This run uses the IHP SG13G2 PDK with a modified .lib file. The gates' delay, capacitance and power values were changed, so the results differ from those of the original IHP SG13G2. The other PDK files (.lef, .gds, wire RC) are unchanged.

### config.mk
export PLATFORM = ihp-sg13g2
export DESIGN_NAME = coin_acceptor
export DESIGN_NICKNAME = d
export VERILOG_FILES = /design/src/rtl/coin_acceptor.sv
export SDC_FILE = /design/constraint.sdc
export NUM_CORES = 1
export LEC_CHECK = 0
export BUFFER_PORTS_ARGS = -buffer_cell sg13g2_buf_1
export CAP_MARGIN = 20
export CORE_AREA = 20 20 110 91
export CTS_CLUSTER_DIAMETER = 80
export CTS_CLUSTER_SIZE = 6
export DETAILED_ROUTE_END_ITERATION = 10
export DIE_AREA = 0 0 130 111
export HOLD_SLACK_MARGIN = 0.03
export LIB_FILES = /design/modified/sg13g2_stdcell_typ_1p20V_25C.lib
export PLACE_DENSITY = 0.81
export SYNTH_ARGS = -nofsm -noshare
export SYNTH_HDL_FRONTEND = slang
export SYNTH_SLANG_ARGS = --single-unit
### constraint.sdc
create_clock -name clk -period 0.9 [get_ports clk]
set_input_delay 0.09 -clock clk [delete_from_list [all_inputs] [get_ports clk]]
set_output_delay 0.09 -clock clk [all_outputs]
set_load 0.005 [all_outputs]
### src/rtl/coin_acceptor.sv
// Coin acceptor front end: synchronises and debounces two coin sensors, queues
// accepted coins and replays them to the vending machine as spaced one-cycle codes.
module coin_acceptor #(
    parameter int DEBOUNCE_CYCLES = 4,
    parameter int FIFO_DEPTH      = 4
) (
    input  logic       clk,
    input  logic       rst,
    input  logic       coin5_raw,
    input  logic       coin10_raw,
    input  logic       enable,
    output logic [1:0] in_code,
    output logic       reject,
    output logic [3:0] fifo_count
);
    localparam int         PTR_W   = (FIFO_DEPTH > 1) ? $clog2(FIFO_DEPTH) : 1;
    localparam logic [3:0] DB_LAST = 4'(DEBOUNCE_CYCLES - 1);
    localparam logic [3:0] DEPTH   = 4'(FIFO_DEPTH);

    typedef enum logic [1:0] {IDLE, EMIT, GAP} state_t;

    // Bit 0 is the 5 line, bit 1 the 10 line, so a single event equals its coin code.
    logic [1:0] raw_vec;
    logic [1:0] event_vec;
    assign raw_vec = {coin10_raw, coin5_raw};

    genvar gi;
    generate
        for (gi = 0; gi < 2; gi++) begin : line_g
            logic       sync1_q, sync1_d;
            logic       sync2_q, sync2_d;
            logic       deb_q, deb_d;
            logic       event_q, event_d;
            logic [3:0] cnt_q, cnt_d;

            always_comb begin
                sync1_d = raw_vec[gi];
                sync2_d = sync1_q;
                deb_d   = deb_q;
                cnt_d   = 4'd0;
                if (sync2_q != deb_q) begin
                    if (cnt_q == DB_LAST) begin
                        deb_d = sync2_q;
                    end else begin
                        cnt_d = cnt_q + 4'd1;
                    end
                end
                event_d = deb_d & ~deb_q;
            end

            always_ff @(posedge clk or negedge rst) begin
                if (!rst) begin
                    sync1_q <= 1'b0;
                    sync2_q <= 1'b0;
                    deb_q   <= 1'b0;
                    cnt_q   <= 4'd0;
                    event_q <= 1'b0;
                end else begin
                    sync1_q <= sync1_d;
                    sync2_q <= sync2_d;
                    deb_q   <= deb_d;
                    cnt_q   <= cnt_d;
                    event_q <= event_d;
                end
            end

            assign event_vec[gi] = event_q;
        end
    endgenerate

    logic [1:0]       mem [FIFO_DEPTH];
    logic [PTR_W-1:0] wr_ptr_q, wr_ptr_d;
    logic [PTR_W-1:0] rd_ptr_q, rd_ptr_d;
    logic [3:0]       count_q, count_d;
    logic [1:0]       in_code_q, in_code_d;
    logic [1:0]       push_code;
    logic             reject_q, reject_d;
    logic             push, pop;
    state_t           state_q, state_d;

    // A pop in this cycle frees a slot, so a full FIFO can still take the new coin.
    always_comb begin
        pop       = (state_q == IDLE) && (count_q != 4'd0);
        push      = 1'b0;
        push_code = 2'b00;
        reject_d  = 1'b0;
        if (event_vec == 2'b11) begin
            reject_d = 1'b1;
        end else if (event_vec != 2'b00) begin
            if (!enable || ((count_q == DEPTH) && !pop)) begin
                reject_d = 1'b1;
            end else begin
                push      = 1'b1;
                push_code = event_vec;
            end
        end
    end

    always_comb begin
        wr_ptr_d = wr_ptr_q;
        rd_ptr_d = rd_ptr_q;
        count_d  = count_q;
        if (push) wr_ptr_d = wr_ptr_q + 1'b1;
        if (pop)  rd_ptr_d = rd_ptr_q + 1'b1;
        case ({push, pop})
            2'b10:   count_d = count_q + 4'd1;
            2'b01:   count_d = count_q - 4'd1;
            default: count_d = count_q;
        endcase
    end

    always_comb begin
        state_d   = state_q;
        in_code_d = 2'b00;
        case (state_q)
            IDLE: begin
                if (pop) begin
                    state_d   = EMIT;
                    in_code_d = mem[rd_ptr_q];
                end
            end
            EMIT:    state_d = GAP;
            GAP:     state_d = IDLE;
            default: state_d = IDLE;
        endcase
    end

    // Storage carries no reset; the pointers and count alone define what is valid.
    always_ff @(posedge clk) begin
        if (push) mem[wr_ptr_q] <= push_code;
    end

    always_ff @(posedge clk or negedge rst) begin
        if (!rst) begin
            wr_ptr_q  <= '0;
            rd_ptr_q  <= '0;
            count_q   <= 4'd0;
            in_code_q <= 2'b00;
            reject_q  <= 1'b0;
            state_q   <= IDLE;
        end else begin
            wr_ptr_q  <= wr_ptr_d;
            rd_ptr_q  <= rd_ptr_d;
            count_q   <= count_d;
            in_code_q <= in_code_d;
            reject_q  <= reject_d;
            state_q   <= state_d;
        end
    end

    assign in_code    = in_code_q;
    assign reject     = reject_q;
    assign fifo_count = count_q;
endmodule

### ihp-sg13g2_excerpts/config.mk
# Some lines of ihp-sg13g2/config.mk
# A value set with ?= is a default, which the design's own settings replace.
export DONT_USE_CELLS += \
sg13g2_lgcp_1 \
sg13g2_sighold \
sg13g2_slgcp_1 \
sg13g2_dfrbp_2
export MIN_ROUTING_LAYER    ?= Metal2
export MAX_ROUTING_LAYER    ?= Metal5
### ihp-sg13g2_excerpts/tech.lef
# Some lines of ihp-sg13g2/lef/sg13g2_tech.lef
LAYER Metal2
  TYPE ROUTING ;
  DIRECTION VERTICAL ;
  PITCH 0.48 ;
  WIDTH 0.20 ;
END Metal2
LAYER Metal3
  TYPE ROUTING ;
  DIRECTION HORIZONTAL ;
  PITCH 0.42 ;
  WIDTH 0.20 ;
END Metal3
LAYER Metal4
  TYPE ROUTING ;
  DIRECTION VERTICAL ;
  PITCH 0.48 ;
  WIDTH 0.20 ;
END Metal4
LAYER Metal5
  TYPE ROUTING ;
  DIRECTION HORIZONTAL ;
  PITCH 0.42 ;
  WIDTH 0.20 ;
END Metal5
# Some lines of ihp-sg13g2/lef/sg13g2_stdcell.lef
SITE CoreSite
  CLASS CORE ;
  SIZE 0.48 BY 3.78 ;
END CoreSite
### ihp-sg13g2_excerpts/setRC.tcl
# Some lines of ihp-sg13g2/setRC.tcl
# kohm/um and pF/um, for estimates until the routed wires are extracted.
set_layer_rc -layer Metal2 -resistance 2.53519E-03 -capacitance 1.69121E-04
set_layer_rc -layer Metal3 -resistance 1.54329E-03 -capacitance 1.82832E-04
set_layer_rc -layer Metal4 -resistance 6.31424E-04 -capacitance 1.66454E-04
set_layer_rc -layer Metal5 -resistance 6.84051E-04 -capacitance 8.57431E-05
set_wire_rc -signal -resistance 2.07259E-03 -capacitance 1.73072E-04
set_wire_rc -clock -resistance 2.48603E-03 -capacitance 1.44812E-04
### ihp-sg13g2_excerpts/modified/cells.lib
/* modified .lib (not the original values) */
/* Excerpt of the modified library that the flow read. Cells: for some kinds of gate, the type with
   the most instances after synthesis of the first run. Some cells of the worst setup path after
   synthesis of the first run are included. Some of that path's arcs have their delay table, with
   only the index points near the path's slews and loads. Of an arc's conditions, only those that
   set its delay on the path are kept. The other tables are samples, cut to their first index
   points. Everything else is left out. */
/* /design/modified/sg13g2_stdcell_typ_1p20V_25C.lib (modified) */
library (sg13g2_stdcell_typ_1p20V_25C) {
  delay_model : table_lookup;
  capacitive_load_unit (1,pf);
  leakage_power_unit : "1pW";
  time_unit : "1ns";
  voltage_unit : "1V";
  nom_voltage : 1.2;
  power_lut_template (POWER_7x7ds1) {
    variable_1 : input_transition_time;
    variable_2 : total_output_net_capacitance;
  }
  lu_table_template (TIMING_DELAY_7x7ds1) {
    variable_1 : input_net_transition;
    variable_2 : total_output_net_capacitance;
  }
  power_lut_template (passive_POWER_7x1ds1) {
    variable_1 : input_transition_time;
  }
  cell (sg13g2_a21oi_1) {
    area : 9.072;
    cell_leakage_power : 90.4368;
    pin (Y) {
      direction : "output";
      function : "!((A1*A2)+B1)";
      max_capacitance : 0.3;
      timing () {
        related_pin : "A1";
        timing_sense : negative_unate;
        timing_type : combinational;
        cell_rise (TIMING_DELAY_7x7ds1) {
          index_1 ("0.0186, 0.0966");
          index_2 ("0.001, 0.0234, 0.039");
          values ( \
            "0.0417501, 0.159046, 0.239175", \
            "0.0646565, 0.187934, 0.268441" \
          );
        }
      }
    }
    pin (A1) {
      direction : "input";
      capacitance : 0.00256183;
    }
    pin (A2) {
      direction : "input";
      capacitance : 0.00259207;
    }
    pin (B1) {
      direction : "input";
      capacitance : 0.00244655;
    }
  }
  cell (sg13g2_and2_1) {
    area : 9.072;
    cell_leakage_power : 121.097;
    pin (X) {
      direction : "output";
      function : "(A*B)";
      max_capacitance : 0.3;
      timing () {
        related_pin : "B";
        timing_sense : positive_unate;
        timing_type : combinational;
        cell_rise (TIMING_DELAY_7x7ds1) {
          index_1 ("0.0966, 0.174");
          index_2 ("0.001, 0.0234, 0.039");
          values ( \
            "0.07939, 0.133703, 0.167747", \
            "0.0958308, 0.151078, 0.185167" \
          );
        }
      }
    }
    pin (A) {
      direction : "input";
      capacitance : 0.00264426;
    }
    pin (B) {
      direction : "input";
      capacitance : 0.00263756;
    }
  }
  cell (sg13g2_buf_8) {
    area : 23.5872;
    cell_leakage_power : 568.006;
    pin (X) {
      direction : "output";
      function : "A";
      max_capacitance : 2.4;
      timing () {
        related_pin : "A";
        timing_sense : positive_unate;
        timing_type : combinational;
        cell_rise (TIMING_DELAY_7x7ds1) {
          index_1 ("0.0186, 0.0966");
          index_2 ("0.001, 0.1872");
          values ( \
            "0.039668, 0.0913848", \
            "0.0665117, 0.119063" \
          );
        }
      }
    }
    pin (A) {
      direction : "input";
      capacitance : 0.00779486;
    }
  }
  cell (sg13g2_dfrbpq_1) {
    area : 48.9888;
    cell_leakage_power : 520.726;
    pin (Q) {
      direction : "output";
      function : "IQ";
      max_capacitance : 0.3;
      timing () {
        related_pin : "CLK";
        timing_sense : non_unate;
        timing_type : rising_edge;
        cell_rise (TIMING_DELAY_7x7ds1) {
          index_1 ("0.0186, 0.0966");
          index_2 ("0.001, 0.0234");
          values ( \
            "0.112545, 0.15952", \
            "0.139596, 0.186985" \
          );
        }
      }
    }
    pin (CLK) {
      direction : "input";
      capacitance : 0.00224344;
      internal_power () {
        rise_power (passive_POWER_7x1ds1) {
          index_1 ("0.0186, 0.0966");
          values ( \
            "0.013698, 0.013219" \
          );
        }
      }
    }
    pin (D) {
      direction : "input";
      capacitance : 0.00114989;
    }
    pin (RESET_B) {
      direction : "input";
      capacitance : 0.00412019;
    }
    ff (IQ,IQN) {
      clear : "RESET_B'";
      clocked_on : "CLK";
      next_state : "D";
    }
  }
  cell (sg13g2_inv_1) {
    area : 5.4432;
    cell_leakage_power : 76.2339;
    pin (Y) {
      direction : "output";
      function : "!(A)";
      max_capacitance : 0.3;
      timing () {
        related_pin : "A";
        timing_sense : negative_unate;
        timing_type : combinational;
        cell_rise (TIMING_DELAY_7x7ds1) {
          index_1 ("0.0186, 0.0966, 0.174");
          index_2 ("0.001, 0.0234, 0.039");
          values ( \
            "0.0146009, 0.0602768, 0.0909773", \
            "0.0282817, 0.0904391, 0.122363", \
            "0.0351161, 0.114331, 0.149978" \
          );
        }
      }
    }
    pin (A) {
      direction : "input";
      capacitance : 0.00321154;
    }
  }
  cell (sg13g2_mux2_1) {
    area : 18.144;
    cell_leakage_power : 162.584;
    pin (X) {
      direction : "output";
      function : "(!S*A0)+(S*A1)";
      max_capacitance : 0.3;
      timing () {
        related_pin : "S";
        timing_sense : negative_unate;
        timing_type : combinational;
        when : "(A0 * !A1)";
        cell_rise (TIMING_DELAY_7x7ds1) {
          index_1 ("0.0966, 0.174");
          index_2 ("0.001, 0.0234, 0.039");
          values ( \
            "0.144397, 0.211663, 0.254049", \
            "0.164486, 0.231726, 0.274036" \
          );
        }
      }
      internal_power () {
        related_pin : "S";
        rise_power (POWER_7x7ds1) {
          index_1 ("0.0186, 0.0966, 0.174");
          index_2 ("0.001, 0.0234, 0.039");
          values ( \
            "0.0100752, 0.0104977, 0.0105282", \
            "0.00997383, 0.0103749, 0.0104397", \
            "0.0099392, 0.0102617, 0.01033" \
          );
        }
      }
    }
    pin (A0) {
      direction : "input";
      capacitance : 0.00264152;
    }
    pin (A1) {
      direction : "input";
      capacitance : 0.00274038;
    }
    pin (S) {
      direction : "input";
      capacitance : 0.00479779;
    }
  }
  cell (sg13g2_nand3_1) {
    area : 9.072;
    cell_leakage_power : 55.7983;
    pin (Y) {
      direction : "output";
      function : "!(A*B*C)";
      max_capacitance : 0.3;
    }
    pin (A) {
      direction : "input";
      capacitance : 0.00285097;
    }
    pin (B) {
      direction : "input";
      capacitance : 0.0029794;
    }
    pin (C) {
      direction : "input";
      capacitance : 0.00294938;
    }
  }
  cell (sg13g2_nand4_1) {
    area : 10.8864;
    pin (Y) {
      direction : "output";
      function : "!(A*B*C*D)";
      max_capacitance : 0.3;
      timing () {
        related_pin : "D";
        timing_sense : negative_unate;
        timing_type : combinational;
        cell_fall (TIMING_DELAY_7x7ds1) {
          index_1 ("0.0186, 0.0966");
          index_2 ("0.001, 0.0234, 0.039");
          values ( \
            "0.0829563, 0.26089, 0.383439", \
            "0.108794, 0.289985, 0.412895" \
          );
        }
      }
    }
    pin (A) {
      direction : "input";
      capacitance : 0.00284232;
    }
    pin (B) {
      direction : "input";
      capacitance : 0.00298024;
    }
    pin (C) {
      direction : "input";
      capacitance : 0.00299878;
    }
    pin (D) {
      direction : "input";
      capacitance : 0.00296935;
    }
  }
  cell (sg13g2_nor2_1) {
    area : 7.2576;
    cell_leakage_power : 75.4604;
    pin (Y) {
      direction : "output";
      function : "!(A+B)";
      max_capacitance : 0.3;
      timing () {
        related_pin : "A";
        timing_sense : negative_unate;
        timing_type : combinational;
        cell_rise (TIMING_DELAY_7x7ds1) {
          index_1 ("0.0186, 0.0966");
          index_2 ("0.001, 0.0234");
          values ( \
            "0.0474011, 0.195396", \
            "0.07414, 0.230565" \
          );
        }
      }
      internal_power () {
        related_pin : "B";
        rise_power (POWER_7x7ds1) {
          index_1 ("0.0186, 0.0966");
          index_2 ("0.001, 0.0234");
          values ( \
            "0.00240467, 0.00285444", \
            "0.00231487, 0.00258177" \
          );
        }
      }
    }
    pin (A) {
      direction : "input";
      capacitance : 0.00243254;
    }
    pin (B) {
      direction : "input";
      capacitance : 0.00233525;
    }
  }
  cell (sg13g2_o21ai_1) {
    area : 9.072;
    cell_leakage_power : 127.906;
    pin (Y) {
      direction : "output";
      function : "!((A1+A2)*B1)";
      max_capacitance : 0.3;
      timing () {
        related_pin : "A1";
        timing_sense : negative_unate;
        timing_type : combinational;
        cell_rise (TIMING_DELAY_7x7ds1) {
          index_1 ("0.0186, 0.0966, 0.174");
          index_2 ("0.001, 0.0234");
          values ( \
            "0.0554784, 0.18561", \
            "0.0791391, 0.212507", \
            "0.0945237, 0.235525" \
          );
        }
      }
    }
    pin (A1) {
      direction : "input";
      capacitance : 0.00293325;
    }
    pin (A2) {
      direction : "input";
      capacitance : 0.00290632;
    }
    pin (B1) {
      direction : "input";
      capacitance : 0.00279238;
    }
  }
  cell (sg13g2_or2_1) {
    area : 9.072;
    cell_leakage_power : 126.385;
    pin (X) {
      direction : "output";
      function : "(A+B)";
      max_capacitance : 0.3;
      timing () {
        related_pin : "A";
        timing_sense : positive_unate;
        timing_type : combinational;
        cell_rise (TIMING_DELAY_7x7ds1) {
          index_1 ("0.0186, 0.0966");
          index_2 ("0.001, 0.0234, 0.039");
          values ( \
            "0.0614397, 0.133352, 0.180694", \
            "0.101948, 0.174431, 0.22183" \
          );
        }
      }
    }
    pin (A) {
      direction : "input";
      capacitance : 0.00251812;
    }
    pin (B) {
      direction : "input";
      capacitance : 0.00234306;
    }
  }
  cell (sg13g2_tiehi) {
    area : 7.2576;
    cell_leakage_power : 65.034;
    pin (L_HI) {
      direction : "output";
      function : "1";
    }
  }
  cell (sg13g2_xnor2_1) {
    area : 14.5152;
    cell_leakage_power : 161.657;
    pin (Y) {
      direction : "output";
      function : "!(A^B)";
      max_capacitance : 0.3;
    }
    pin (A) {
      direction : "input";
      capacitance : 0.00624019;
    }
    pin (B) {
      direction : "input";
      capacitance : 0.00564802;
    }
  }
  cell (sg13g2_xor2_1) {
    area : 14.5152;
    pin (X) {
      direction : "output";
      function : "(A^B)";
      max_capacitance : 0.3;
      timing () {
        related_pin : "B";
        timing_sense : positive_unate;
        timing_type : combinational;
        when : "!A";
        cell_rise (TIMING_DELAY_7x7ds1) {
          index_1 ("0.0186, 0.0966");
          index_2 ("0.001, 0.0234");
          values ( \
            "0.0905791, 0.24605", \
            "0.128473, 0.286572" \
          );
        }
      }
    }
    pin (A) {
      direction : "input";
      capacitance : 0.00637725;
    }
    pin (B) {
      direction : "input";
      capacitance : 0.00570053;
    }
  }
}
Results with the modified .lib:
# --- Yosys cells after proc, flatten, opt, wreduce, memory -nomap -nowiden ---
# Memories as Yosys holds them, arrays and structs flattened.
# Cells that the tools add are included.
word_totals:
  register_bits: 29
  ramBits: 8
  input_bits: 5
  output_inout_bits: 7
  elab_cells: 70
  mem_count: 1
op_classes:
  add_sub_neg: 6
  eq_ne: 10
  mux: 24
  n_bitwise: 4
  reduce_logical: 9
memory_table:
  columns: ["memory", "words", "word_bits", "rd", "rd_clocked_by_memory_dff", "wr", "line", "text"]
  rows:
  - ["mem", 4, 2, 1, 0, 1, "71", "logic [1:0] mem [FIFO_DEPTH];"]
op_table:
  columns: ["cell", "count"]
  rows:
  - ["$mux W4", 4]
  - ["$add A4 B1 Y4 const B", 3]
  - ["$mux W1", 12]
  - ["$mux W2", 6]
  - ["$eq A4 B2 Y1 const B", 2]
  - ["$pmux W4 S2", 1]
  - ["$add A2 B1 Y2 const B", 2]
  - ["$eq A2 B1 Y1 const B", 2]
  - ["$eq A2 B2 Y1 const B", 2]
  - ["$eq A4 B3 Y1 const B", 1]
  - ["$pmux W2 S2", 1]
  - ["$reduce_bool A2 Y1", 2]
  - ["$reduce_bool A4 Y1", 1]
  - ["$sub A4 B1 Y4 const B", 1]
  - ["$and A1 B1 Y1", 2]
  - ["$logic_and A1 B1 Y1", 2]
  - ["$logic_not A1 Y1", 2]
  - ["$logic_not A2 Y1", 1]
  - ["$ne A1 B1 Y1", 2]
  - ["$ne A2 B2 Y1 const B", 1]
  - ["$not A1 Y1", 2]
  - ["$logic_or A1 B1 Y1", 1]

# --- Longest topological paths before layout ---
# Gate-level depths: netlist of the first run.
depth:
  word_depth: 10
  depth_mapped: 5
  mapped_depth_nobuf: 4

# --- Least setup slack after synthesis of the first run ---
# No wires, ideal clock.
synth_path:
  path_type: "reg-to-reg"
  from: "register line_g[1].event_q"
  to: "memory mem[1][0]"
  arrival_ps: 801
  setup_slack_ps: 13
  path_stages_with_launch: 6
  path_buffers: 1
  synth_period_minus_slack_ps: 887
  cell_sequence: "dfrbpq_1 xor2_1 and2_1 buf_8 nand4_1 mux2_1"
synth_via:
  elab_chain_cells: 5
  elab_cells_between_ends: 8
synth_rtl:
  columns: ["element", "line", "text"]
  rows:
  - ["start, declared", "33", "logic event_q, event_d;"]
  - ["start signal, assigned", "63", "event_q <= event_d;"]
  - ["$reduce_bool A2 Y1", "89", "end else if (event_vec != 2'b00) begin"]
  - ["$mux W1", "89", null]
  - ["$mux W1", "87", "if (event_vec == 2'b11) begin"]
  - ["$mux W1", "130", "if (push) mem[wr_ptr_q] <= push_code;"]
  - ["$mux W1 (not written as such)", "130", null]
  - ["end, declared", "71", null]
# Parallel ways exist; a longest one is shown, timed or not.

# --- Final worst setup path of the first run ---
layout_path:
  from: "register line_g[1].event_q"
  to: "memory mem[2][1]"
# The elaborated chain is that of the path after synthesis.

# --- The excerpt's cells in the synthesized netlist of the first run ---
synth_cells_by_type:
  columns: ["lib_cell", "count", "total_area_um2"]
  rows:
  - ["dfrbpq_1", 37, 1812.6]
  - ["nor2_1", 18, 130.6]
  - ["mux2_1", 10, 181.4]
  - ["xnor2_1", 9, 130.6]
  - ["inv_1", 7, 38.1]
  - ["a21oi_1", 6, 54.4]
  - ["nand3_1", 6, 54.4]
  - ["and2_1", 5, 45.4]
  - ["xor2_1", 3, 43.5]
  - ["nand4_1", 3, 32.7]
  - ["buf_8", 2, 47.2]
  - ["o21ai_1", 2, 18.1]
  - ["or2_1", 2, 18.1]
  - ["tiehi", 1, 7.3]
  - ["other types (16)", 39, 491.6]
  - ["all cells", 150, 3106.1]

# --- Cell delays on the worst setup path before layout of the first run ---
# No wires, ideal clock.
synth_path_start:
  path_type: "reg-to-reg"
  launch_clk_at_ns: 0.0000
synth_path_arcs:
  columns: ["lib_cell", "pins", "edges", "in_slew_ns", "load_cap_pF", "arc_delay_ns"]
  rows:
  - ["dfrbpq_1", "CLK->Q", "rise->rise", 0.0000, 0.0135, 0.1322]
  - ["xor2_1", "B->X", "rise->rise", 0.0468, 0.0139, 0.1942]
  - ["and2_1", "B->X", "rise->rise", 0.1723, 0.0079, 0.1125]
  - ["buf_8", "A->X", "rise->rise", 0.0379, 0.0288, 0.0541]
  - ["nand4_1", "D->Y", "rise->fall", 0.0203, 0.0095, 0.1511]
  - ["mux2_1", "S->X", "fall->rise", 0.1448, 0.0011, 0.1573]
synth_path_end:
  arrival_ns: 0.8014
  required_ns: 0.8149
  setup_slack_ns: 0.0134

Results with the modified .lib:
==> metrics.cfg, run 1 <==
[power_and_ir_drop]
p_leak_nw=190
power_density_mw_per_mm2=1610
p_total_mw=5.71
ir_drop_v=0.00855

[floorplanning]
taps=0
ioPinCount=12
die_w_um=130
initial_core_util=0.509
placeableCoreArea_mm2=0.00611
row_count=18
dieArea_mm2=0.0144
chipHeight_um=111

[drt]
final_antenna_net_count=0
wirelength_mm=4.55
route.metal3.wl_mm=1.92
vias=1178
drc_errors=0
metal2Wirelength_mm=2.51
avgRoutedWirePerCell_um=22.8
avgViaCountPerCell=5.92
drt_first_iter_violations=77
wl_metal4_um=114
first_pass_iters=4

[worst_setup_path]
arrival_ps=920
worst-path-buf-inv=2
crit_family=simple AND/OR/NAND/NOR gates
required_ps=960
criticalPathCategory=flop to flop
cp_slowest_stage_delay_ps=150
path_common_cell=buf_2
critPathMaxFanout=4
crit_chain=xor2_1 -> buf_2 -> nand2_2 -> nor4_2 -> buf_2 -> mux2_1
critPathSlowestCell=nor4_2
cp-end-kind=flop
startpoint_type=flop

[synthesis]
netlist_area_mm2=0.00311
synthTopCellsByArea=dfrbpq_1, mux2_1, nor2_1
seq_area_frac_synth=0.584
synth.distinct_cells=30
yosys.area.top_type=dfrbpq_1
yosysWarnings=1
netlist_instances=150
avgSynthCellArea_um2=20.7
synth_top_cell_area_share=0.584
synth-seq-cells=37
synthFlopType=dfrbpq_1

[final_layout]
fill_cells=318
drive_gt1_frac=0.136
nets=203
diodes=0
layout_commonest_cell=dfrbpq_1
final_cell_mix=dfrbpq_1, buf_1, nor2_1, mux2_1, buf_2
areaGrowthSynthToFinish_pct=14.0

[sta]
skew_ps=3.00
max_freq_mhz=1160
tightest_slew_ps=221
fin_ws_ps=41.5
hold_viol=0
min_period_ps=859
maxSlewHeadroom=0.912
drv_fanout=0
hold_ws_ps=114
fin_tns_setup_ps=0
timing.final.crit_share=0.954
finalSetupViolations=0
slew_viol_final=0

[clock_tree]
cts_max_level=3
cts-root-buf=buf_4
clockBufferDepth=2
clk_latency_ps=150
numCtsBuffers=9
path_clk_slew_ps=30
cts_tree=done
clock-sinks=37

[run]
cap_violations=0

[worst_hold_path]
hold_class=input pin to asynchronous set/reset pin

[global_routing]
antenna_found_initial=0
grt_pass1_wl_mm=7.75
overflow=0
grt_util_all_layers=0.0483
grt_max_degree=9
grt_pass1_vias=1243

[placement]
port_buffers=11
dp_hpwl_mm=3.44
pre_cts_slack_ps=-0.127
gp_congestion=0.489

[run_status]
outcome=complete, no violations

## path summary, 6_finish.rpt
check | startpoint | to | slack, ps | cells after the start
setup / recovery | line_g[1].event_q$_DFF_PN0_ | mem[2][1]$_DFFE_PP_ | 40 | 6
hold / removal | rst | line_g[1].event_q$_DFF_PN0_ | 110 | 1
setup reg to reg | line_g[1].event_q$_DFF_PN0_ | mem[2][1]$_DFFE_PP_ | 40 | 6
hold reg to reg | line_g[0].sync1_q$_DFF_PN0_ | line_g[0].sync2_q$_DFF_PN0_ | 140 | 0
max in group asynchronous | rst | reject$_DFF_PN0_ | 610 | 2
min in group clk | line_g[0].sync1_q$_DFF_PN0_ | line_g[0].sync2_q$_DFF_PN0_ | 140 | 0
## synth_stat cells (4+ instances only)
cell type,instances
and2_1,5
nor2_1,18
nor2b_1,4
nor3_1,5
inv_1,7
dfrbpq_1,37
nand2_1,5
mux2_1,10
nand3_1,6
a21oi_1,6
xnor2_1,9
## flip-flops by register name, summed over array words and instances (netlist names)
signal,cells
line_g.cnt_q,8
line_g.sync1_q,2
fifo_count,4
state_q,2
line_g.sync2_q,2
line_g.deb_q,2
wr_ptr_q,2
rd_ptr_q,2
reject,1
line_g.event_q,2
in_code,2
mem,8
## report_power, final
part | internal (mW) | switching [mW]
registers | 3.48 | 0.237
logic | 0.636 | 0.531
clock network | 0.511 | 0.315
## routing by layer
| layer | up-vias | part of all wire | GRT usage |
|---|---|---|---|
| Metal5 | - | 0 | 0 |
| Metal4 | 0 | 0.025 | 0 |
| Metal3 | 24 | 0.42 | 0.0714 |
| Metal2 | 508 | 0.55 | 0.131 |
| Metal1 | 646 | - | - |
## layout make-up
| type | count | area, um2 | share of cell area |
|---|---|---|---|
| repair buffers | 35 | 285 | 0.0805 |
| multi-input cells | 100 | 1180 | 0.335 |
| flip-flops and latches | 37 | 1820 | 0.513 |
| inverters | 7 | 38.1 | 0.0108 |
| tie cells | 8 | 58.1 | 0.0164 |
| clock buffers | 12 | 158 | 0.0446 |
## cell families after synthesis
logic type             synth area share
AND/OR/NAND/NOR                   0.193
XOR/XNOR                         0.0561
other                           0.00234
multiplexers                     0.0829
flip-flops                        0.584
AO/OA/AOI/OAI                    0.0473
buffers and inverters            0.0350
## through the flow
stage	cells	cell area, um2	utilization
after global placement	181	3300	0.540
after global routing	199	3540	0.580
after detailed placement	181	3300	0.540
final	199	3540	0.580
after floorplan	157	3160	-
after CTS	196	3500	0.573
## timing repair
item	4_1_cts	5_1_grt
hold buffers	2	0
setup endpoints to repair	1	12
pin swaps	1	4
setup buffers	1	3
hold endpoints to repair	2	0
gates cloned	0	0
gates resized for setup	0	6
## worst reg2reg max path, stage delays in order (launching register included)
cell and delay [ps]:
dfrbpq_2 140, xor2_1 120, buf_2 70, nand2_2 70
nor4_2 150, buf_2 90, mux2_1 150
(Power assumes the default switching activity.)
==> run 2, diff against run 1 <==
==> constraint.sdc (replaced) <==
create_clock -name clk -period 0.9 [get_ports clk]
set_input_delay 0.18 -clock clk [delete_from_list [all_inputs] [get_ports clk]]
set_output_delay 0.18 -clock clk [all_outputs]
set_load 0.005 [all_outputs]
Results with the modified .lib:
==> run 2 against run 1 <==
First-iteration DRC count is 19% lower. Combinational power about the same. Final cell count decreased by 1.0%. Count of clock-buffer cells in the layout unchanged. Critical endpoint unchanged. Largest cell class unchanged. Fmax hardly changed.
==> metrics.cfg, run 2 (synthesis gave the netlist of run 1 again) <==
[run_status]
outcome=complete, no violations  ; unchanged

[sta]
timing.final.crit_share=0.954  ; about the same
fin_tns_setup_ps=0  ; unchanged
drv_fanout=0  ; unchanged
tightest_slew_ps=221  ; unchanged
finalSetupViolations=0  ; unchanged
min_period_ps=859  ; about the same
slew_viol_final=0  ; unchanged
max_freq_mhz=1160  ; about the same
maxSlewHeadroom=0.912  ; unchanged
hold_ws_ps=91.7  ; was 114 ps
hold_viol=0  ; unchanged
skew_ps=3.38  ; was 3.00 ps

[drt]
avgViaCountPerCell=6.07  ; was 5.92
wirelength_mm=4.49  ; was 4.55 mm
drc_errors=0  ; unchanged
first_pass_iters=4  ; unchanged
final_antenna_net_count=0  ; unchanged
avgRoutedWirePerCell_um=22.8  ; about the same
drt_first_iter_violations=62  ; was 77
vias=1196  ; was 1178

[power_and_ir_drop]
power_density_mw_per_mm2=1630  ; was 1610 mW/mm2
combPwrFrac=0.203  ; was 0.204
switchingPower_mw=1.08  ; about the same
clkPwrFrac=0.145  ; about the same
p_leak_nw=192  ; was 190 nW
p_seq_frac=0.652  ; was 0.651
ir_drop_v=0.00903  ; was 0.00855 V
p_int_mw=4.62  ; was 4.63 mW
sw_frac_of_total=0.190  ; about the same

[final_layout]
layout_commonest_cell=dfrbpq_1  ; unchanged
final_area_mm2=0.00351  ; was 0.00354 mm2
drive_gt1_frac=0.137  ; was 0.136
areaGrowthSynthToFinish_pct=12.9  ; was 14.0%
fill_cells=319  ; was 318
nets=201  ; was 203
final_cell_mix=dfrbpq_1, buf_1, nor2_1, mux2_1, buf_2  ; unchanged
regArea_mm2=0.00182  ; unchanged
utilization=0.574  ; was 0.580
multiInputGateArea_mm2=0.00118  ; unchanged
final_cells=197  ; was 199
diodes=0  ; unchanged

[worst_setup_path]
startpoint_type=flop  ; unchanged
criticalPathCategory=flop to flop  ; unchanged
arrival_ps=920  ; about the same
required_ps=960  ; about the same
critPathMaxFanout=4  ; unchanged
cp-end-kind=flop  ; unchanged

[floorplanning]
placeableCoreArea_mm2=0.00611  ; unchanged
initial_core_util=0.509  ; unchanged
taps=0  ; unchanged
die_w_um=130  ; unchanged
ioPinCount=12  ; unchanged
chipHeight_um=111  ; unchanged
dieArea_mm2=0.0144  ; unchanged
row_count=18  ; unchanged

[run]
cap_violations=0  ; unchanged

[clock_tree]
cts-root-buf=buf_4  ; unchanged
numCtsBuffers=9  ; unchanged
clock-sinks=37  ; unchanged
cts_max_level=3  ; unchanged
clockBufferDepth=2  ; unchanged
cts_tree=done  ; unchanged
clk_latency_ps=150  ; about the same
path_clk_slew_ps=30  ; about the same

[global_routing]
grt_max_degree=9  ; unchanged
overflow=0  ; unchanged
grt_pass1_vias=1234  ; was 1243
antenna_found_initial=0  ; unchanged
grt_pass1_wl_mm=7.70  ; was 7.75 mm
grt_util_all_layers=0.0479  ; was 0.0483

[placement]
port_buffers=11  ; unchanged
place_inst=181  ; unchanged
gp_congestion=0.489  ; unchanged
placed_area_mm2=0.00330  ; unchanged
dp_hpwl_mm=3.44  ; unchanged

[worst_hold_path]
hold_class=input pin to flop  ; was input pin to asynchronous set/reset pin

==> run 2: changes by cell type in the layout (fill, tap and decap cells not counted), sizes merged <==
| cell | change |
|---|---|
| dlygate4sd3 | -2 |
==> run 2: power by group through the flow <==
stage / Sequential, mW / Combinational [mW] / Clock, mW
3_3_place_gp: 3.72 / 1.07 / 0
5_1_grt: 3.77 / 1.30 / 0.919
4_1_cts: 3.72 / 1.14 / 0.851
3_5_place_dp: 3.74 / 1.12 / 0
6_report: 3.72 / 1.16 / 0.828
2_1_floorplan: 3.67 / 0.885 / 0
==> run 2: per-stage QoR <==
step	total power, mW	setup WS [ps]
global placement	4.79	35.2
global route	5.99	-7.03
CTS	5.70	11.8
floorplan	4.55	13.4
finish	5.71	41.2
detailed placement	4.86	-0.127
==> run 2: critical path, stage by stage (launching register included) <==
cell	delay, ps
dfrbpq_2	140
xor2_1	120
buf_2	70
nand2_2	70
nor4_2	150
buf_2	90
mux2_1	150
==> run 2: final timing paths <==
path | from | end | slack (ps) | depth (start not counted)
setup / recovery | line_g[1].event_q$_DFF_PN0_ | mem[2][1]$_DFFE_PP_ | 40 | 6
hold / removal | coin10_raw | line_g[1].sync1_q$_DFF_PN0_ | 90 | 1
setup reg to reg | line_g[1].event_q$_DFF_PN0_ | mem[2][1]$_DFFE_PP_ | 40 | 6
hold reg to reg | line_g[0].sync1_q$_DFF_PN0_ | line_g[0].sync2_q$_DFF_PN0_ | 140 | 0
max in group asynchronous | rst | reject$_DFF_PN0_ | 520 | 2
min in group asynchronous | rst | line_g[1].event_q$_DFF_PN0_ | 200 | 1
==> run 2: metal layers <==
metal,track usage,wire length (um),up-vias
Metal1,-,-,640
Metal4,0,131,2
Metal5,0,3,-
Metal3,0.0714,1930,40
Metal2,0.129,2430,514
==> run 2: repair_timing <==
| item | CTS | global route |
|---|---|---|
| pin swaps | 1 | 4 |
| hold buffers | 0 | 0 |
| gates resized for setup | 0 | 6 |
| setup buffers | 1 | 3 |
| endpoints found under the setup margin | 1 | 12 |
| endpoints found under the hold margin | 0 | 0 |
==> run 2: layout make-up <==
| cell class | instances | share of cell area |
|---|---|---|
| tie | 8 | 0.0166 |
| multi-input combinational | 100 | 0.338 |
| inverter | 7 | 0.0109 |
| timing repair buffer | 33 | 0.0719 |
| sequential | 37 | 0.518 |
| clock buffer | 12 | 0.0450 |
==> run 3, diff against run 2 <==
Settings changed: ABC_AREA from default to 1, CORE_AREA 20 20 110 91 to 20 20 108 90, DIE_AREA 0 0 130 111 to 0 0 128 110, PLACE_DENSITY 0.81 to 0.8.
Results with the modified .lib:
==> run 3 against run 2 <==
The run now ends with setup timing unresolved. Register-to-register slack worse by 98 ps. Critical path depth up 6. First-iteration DRC count down 19%. Critical endpoint is now fifo_count[2]$_DFFE_PN0P_.
==> metrics.cfg, run 3 <==
[clock_tree]
clockBufferDepth=2  ; unchanged
cts-root-buf=buf_4  ; unchanged
cts_tree=done  ; unchanged
cts_hold_buf=0  ; unchanged
path_clk_slew_ps=30  ; about the same
clk_latency_ps=150  ; about the same
cts_max_level=3  ; unchanged
clock-sinks=37  ; unchanged
numCtsBuffers=9  ; unchanged

[final_layout]
drive_gt1_frac=0.192  ; was 0.137
final_cell_mix=buf_1, dfrbpq_1, nand2_1, inv_1, o21ai_1  ; was dfrbpq_1, buf_1, nor2_1, mux2_1, buf_2
final_area_mm2=0.00355  ; was 0.00351 mm2
nets=234  ; was 201
areaGrowthSynthToFinish_pct=20.9  ; was 12.9%
utilization=0.629  ; was 0.574
diodes=0  ; unchanged
layout_commonest_cell=buf_1  ; was dfrbpq_1

[sta]
timing.final.crit_share=1.06  ; was 0.954
skew_ps=4.61  ; was 3.38 ps
slew_viol_final=0  ; unchanged
min_period_ps=957  ; was 859 ps
max_freq_mhz=1040  ; was 1160 MHz
tightest_slew_ps=176  ; was 221 ps
rsz0062_at_grt=true
hold_ws_ps=89.2  ; was 91.7 ps
hold_viol=0  ; unchanged
drv_fanout=0  ; unchanged
fin_ws_ps=-57.1  ; was 41.2 ps
finalSetupViolations=3  ; was 0
maxSlewHeadroom=0.930  ; was 0.912

[floorplanning]
taps=0  ; unchanged
row_count=17  ; was 18
ioPinCount=12  ; unchanged
dieArea_mm2=0.0141  ; was 0.0144 mm2
chipHeight_um=110  ; was 111 um
initial_core_util=0.520  ; was 0.509
placeableCoreArea_mm2=0.00564  ; was 0.00611 mm2
die_w_um=128  ; was 130 um

[drt]
avgViaCountPerCell=5.21  ; was 6.07
drt_first_iter_violations=50  ; was 62
final_antenna_net_count=0  ; unchanged
avgRoutedWirePerCell_um=16.8  ; was 22.8 um
wirelength_mm=3.94  ; was 4.49 mm
vias=1219  ; was 1196
drc_errors=0  ; unchanged
first_pass_iters=4  ; unchanged

[synthesis]
netlist_area_mm2=0.00294  ; was 0.00311 mm2
yosysWarnings=1  ; unchanged
synth.distinct_cells=17  ; was 30
synth-seq-cells=37  ; unchanged
synthTopCellsByArea=dfrbpq_1, nand2_1, o21ai_1  ; was dfrbpq_1, mux2_1, nor2_1
avgSynthCellArea_um2=17.1  ; was 20.7 um2
synth_most_common_cell=dfrbpq_1  ; unchanged
synth_top_cell_area_share=0.617  ; was 0.584
yosys.area.top_type=dfrbpq_1  ; unchanged
seq_area_frac_synth=0.617  ; was 0.584
netlist_instances=172  ; was 150
synthFlopType=dfrbpq_1  ; unchanged
synthTopCellsByCount=dfrbpq_1, inv_1, nand2_1, nor2_1, o21ai_1  ; was dfrbpq_1, nor2_1, mux2_1, xnor2_1, inv_1

[worst_setup_path]
crit_start=fifo_count[1]$_DFFE_PN0P_  ; was line_g[1].event_q$_DFF_PN0_
criticalPathCategory=flop to flop  ; unchanged
required_ps=950  ; was 960 ps
startpoint_type=flop  ; unchanged
cp-end-kind=flop  ; unchanged
arrival_ps=1010  ; was 920 ps
critPathMaxFanout=5  ; was 4
r2r_start=fifo_count[1]$_DFFE_PN0P_  ; was line_g[1].event_q$_DFF_PN0_

[global_routing]
grt_pass1_wl_mm=6.50  ; was 7.70 mm
grt_util_all_layers=0.0415  ; was 0.0479
overflow=0  ; unchanged
grt_max_degree=9  ; unchanged
antenna_found_initial=0  ; unchanged
grt_pass1_vias=1246  ; was 1234

[placement]
port_buffers=11  ; unchanged
dp_hpwl_mm=2.91  ; was 3.44 mm
gp_congestion=0.473  ; was 0.489
pre_cts_slack_ps=-85.9  ; was -0.127 ps
placed_area_mm2=0.00328  ; was 0.00330 mm2

[power_and_ir_drop]
p_leak_nw=156  ; was 192 nW
power_density_mw_per_mm2=1810  ; was 1630 mW/mm2
ir_drop_v=0.0139  ; was 0.00903 V
p_total_mw=6.43  ; was 5.71 mW

[run_status]
outcome=finished, violations left  ; was complete, no violations
violations=setup timing

[run]
cap_violations=0  ; unchanged

[worst_hold_path]
min_from=coin10_raw  ; unchanged
hold_class=input pin to flop  ; unchanged

[run 3: power breakdown]
group | switching [mW] | total (mW) | internal (mW)
logic | 0.843 | 1.58 | 0.742
clock network | 0.327 | 0.898 | 0.571
registers | 0.199 | 3.94 | 3.75
[run 3: critical path, cell delays in order (launching register included)]
cell and delay [ps]:
dfrbpq_1 130, nor2_2 60, nand2_2 50, buf_1 50
inv_2 20, a21oi_2 40, o21ai_1 30, buf_2 80
nand2_2 50, a21oi_2 90, nor2b_2 140, nor2_2 50
a22oi_1 70
[run 3: repair_timing]
| item | in CTS | in global routing |
|---|---|---|
| setup endpoints to repair | 3 | 13 |
| pin swaps | 9 | 9 |
| gates cloned | 0 | 0 |
| setup buffers | 3 | 2 |
| resized for setup | 2 | 16 |
[run 3: layout make-up]
class / instances / area, um2
clock buffer: 16 / 187
fill: 302 / 2090
inverter: 27 / 165
multi-input combinational: 107 / 1030
sequential: 37 / 1820
tie: 8 / 58.1
timing repair buffer: 39 / 292
[run 3: cells by family (layout without fill, tap and decap cells)]
kind of cell,after synthesis,count (layout),share of synthesized area
buffers and inverters,27,82,0.0500
AND/OR/NAND/NOR,70,70,0.194
AO/OA/AOI/OAI,29,29,0.0969
XOR/XNOR,8,8,0.0395
other,1,8,0.00247
flip-flops,37,37,0.617
[run 3: final timing paths]
path                                                to  slack, ps  cells past startpoint
max                          fifo_count[2]$_DFFE_PN0P_        -60                     12
min in group asynchronous    line_g[1].deb_q$_DFF_PN0_        210                      1
min                        line_g[1].sync1_q$_DFF_PN0_         90                      1
min reg2reg                line_g[1].sync2_q$_DFF_PN0_        140                      0
max reg2reg                  fifo_count[2]$_DFFE_PN0P_        -60                     12
max in group asynchronous         in_code[0]$_DFF_PN0_        520                      2
[run 3: per-layer routing]
metal	routed length, um	global-route usage	vias up
Metal1	-	-	686
Metal2	2060	0.0922	517
Metal3	1820	0.0751	16
Metal4	55	0	0
Metal5	0	0	-
[run 3: stage by stage]
stage	instances	TNS, ps
4_1_cts	233	-110
5_1_grt	234	-575
2_1_floorplan	179	-58.1
3_3_place_gp	215	-255
3_5_place_dp	215	-453
6_report	234	-142
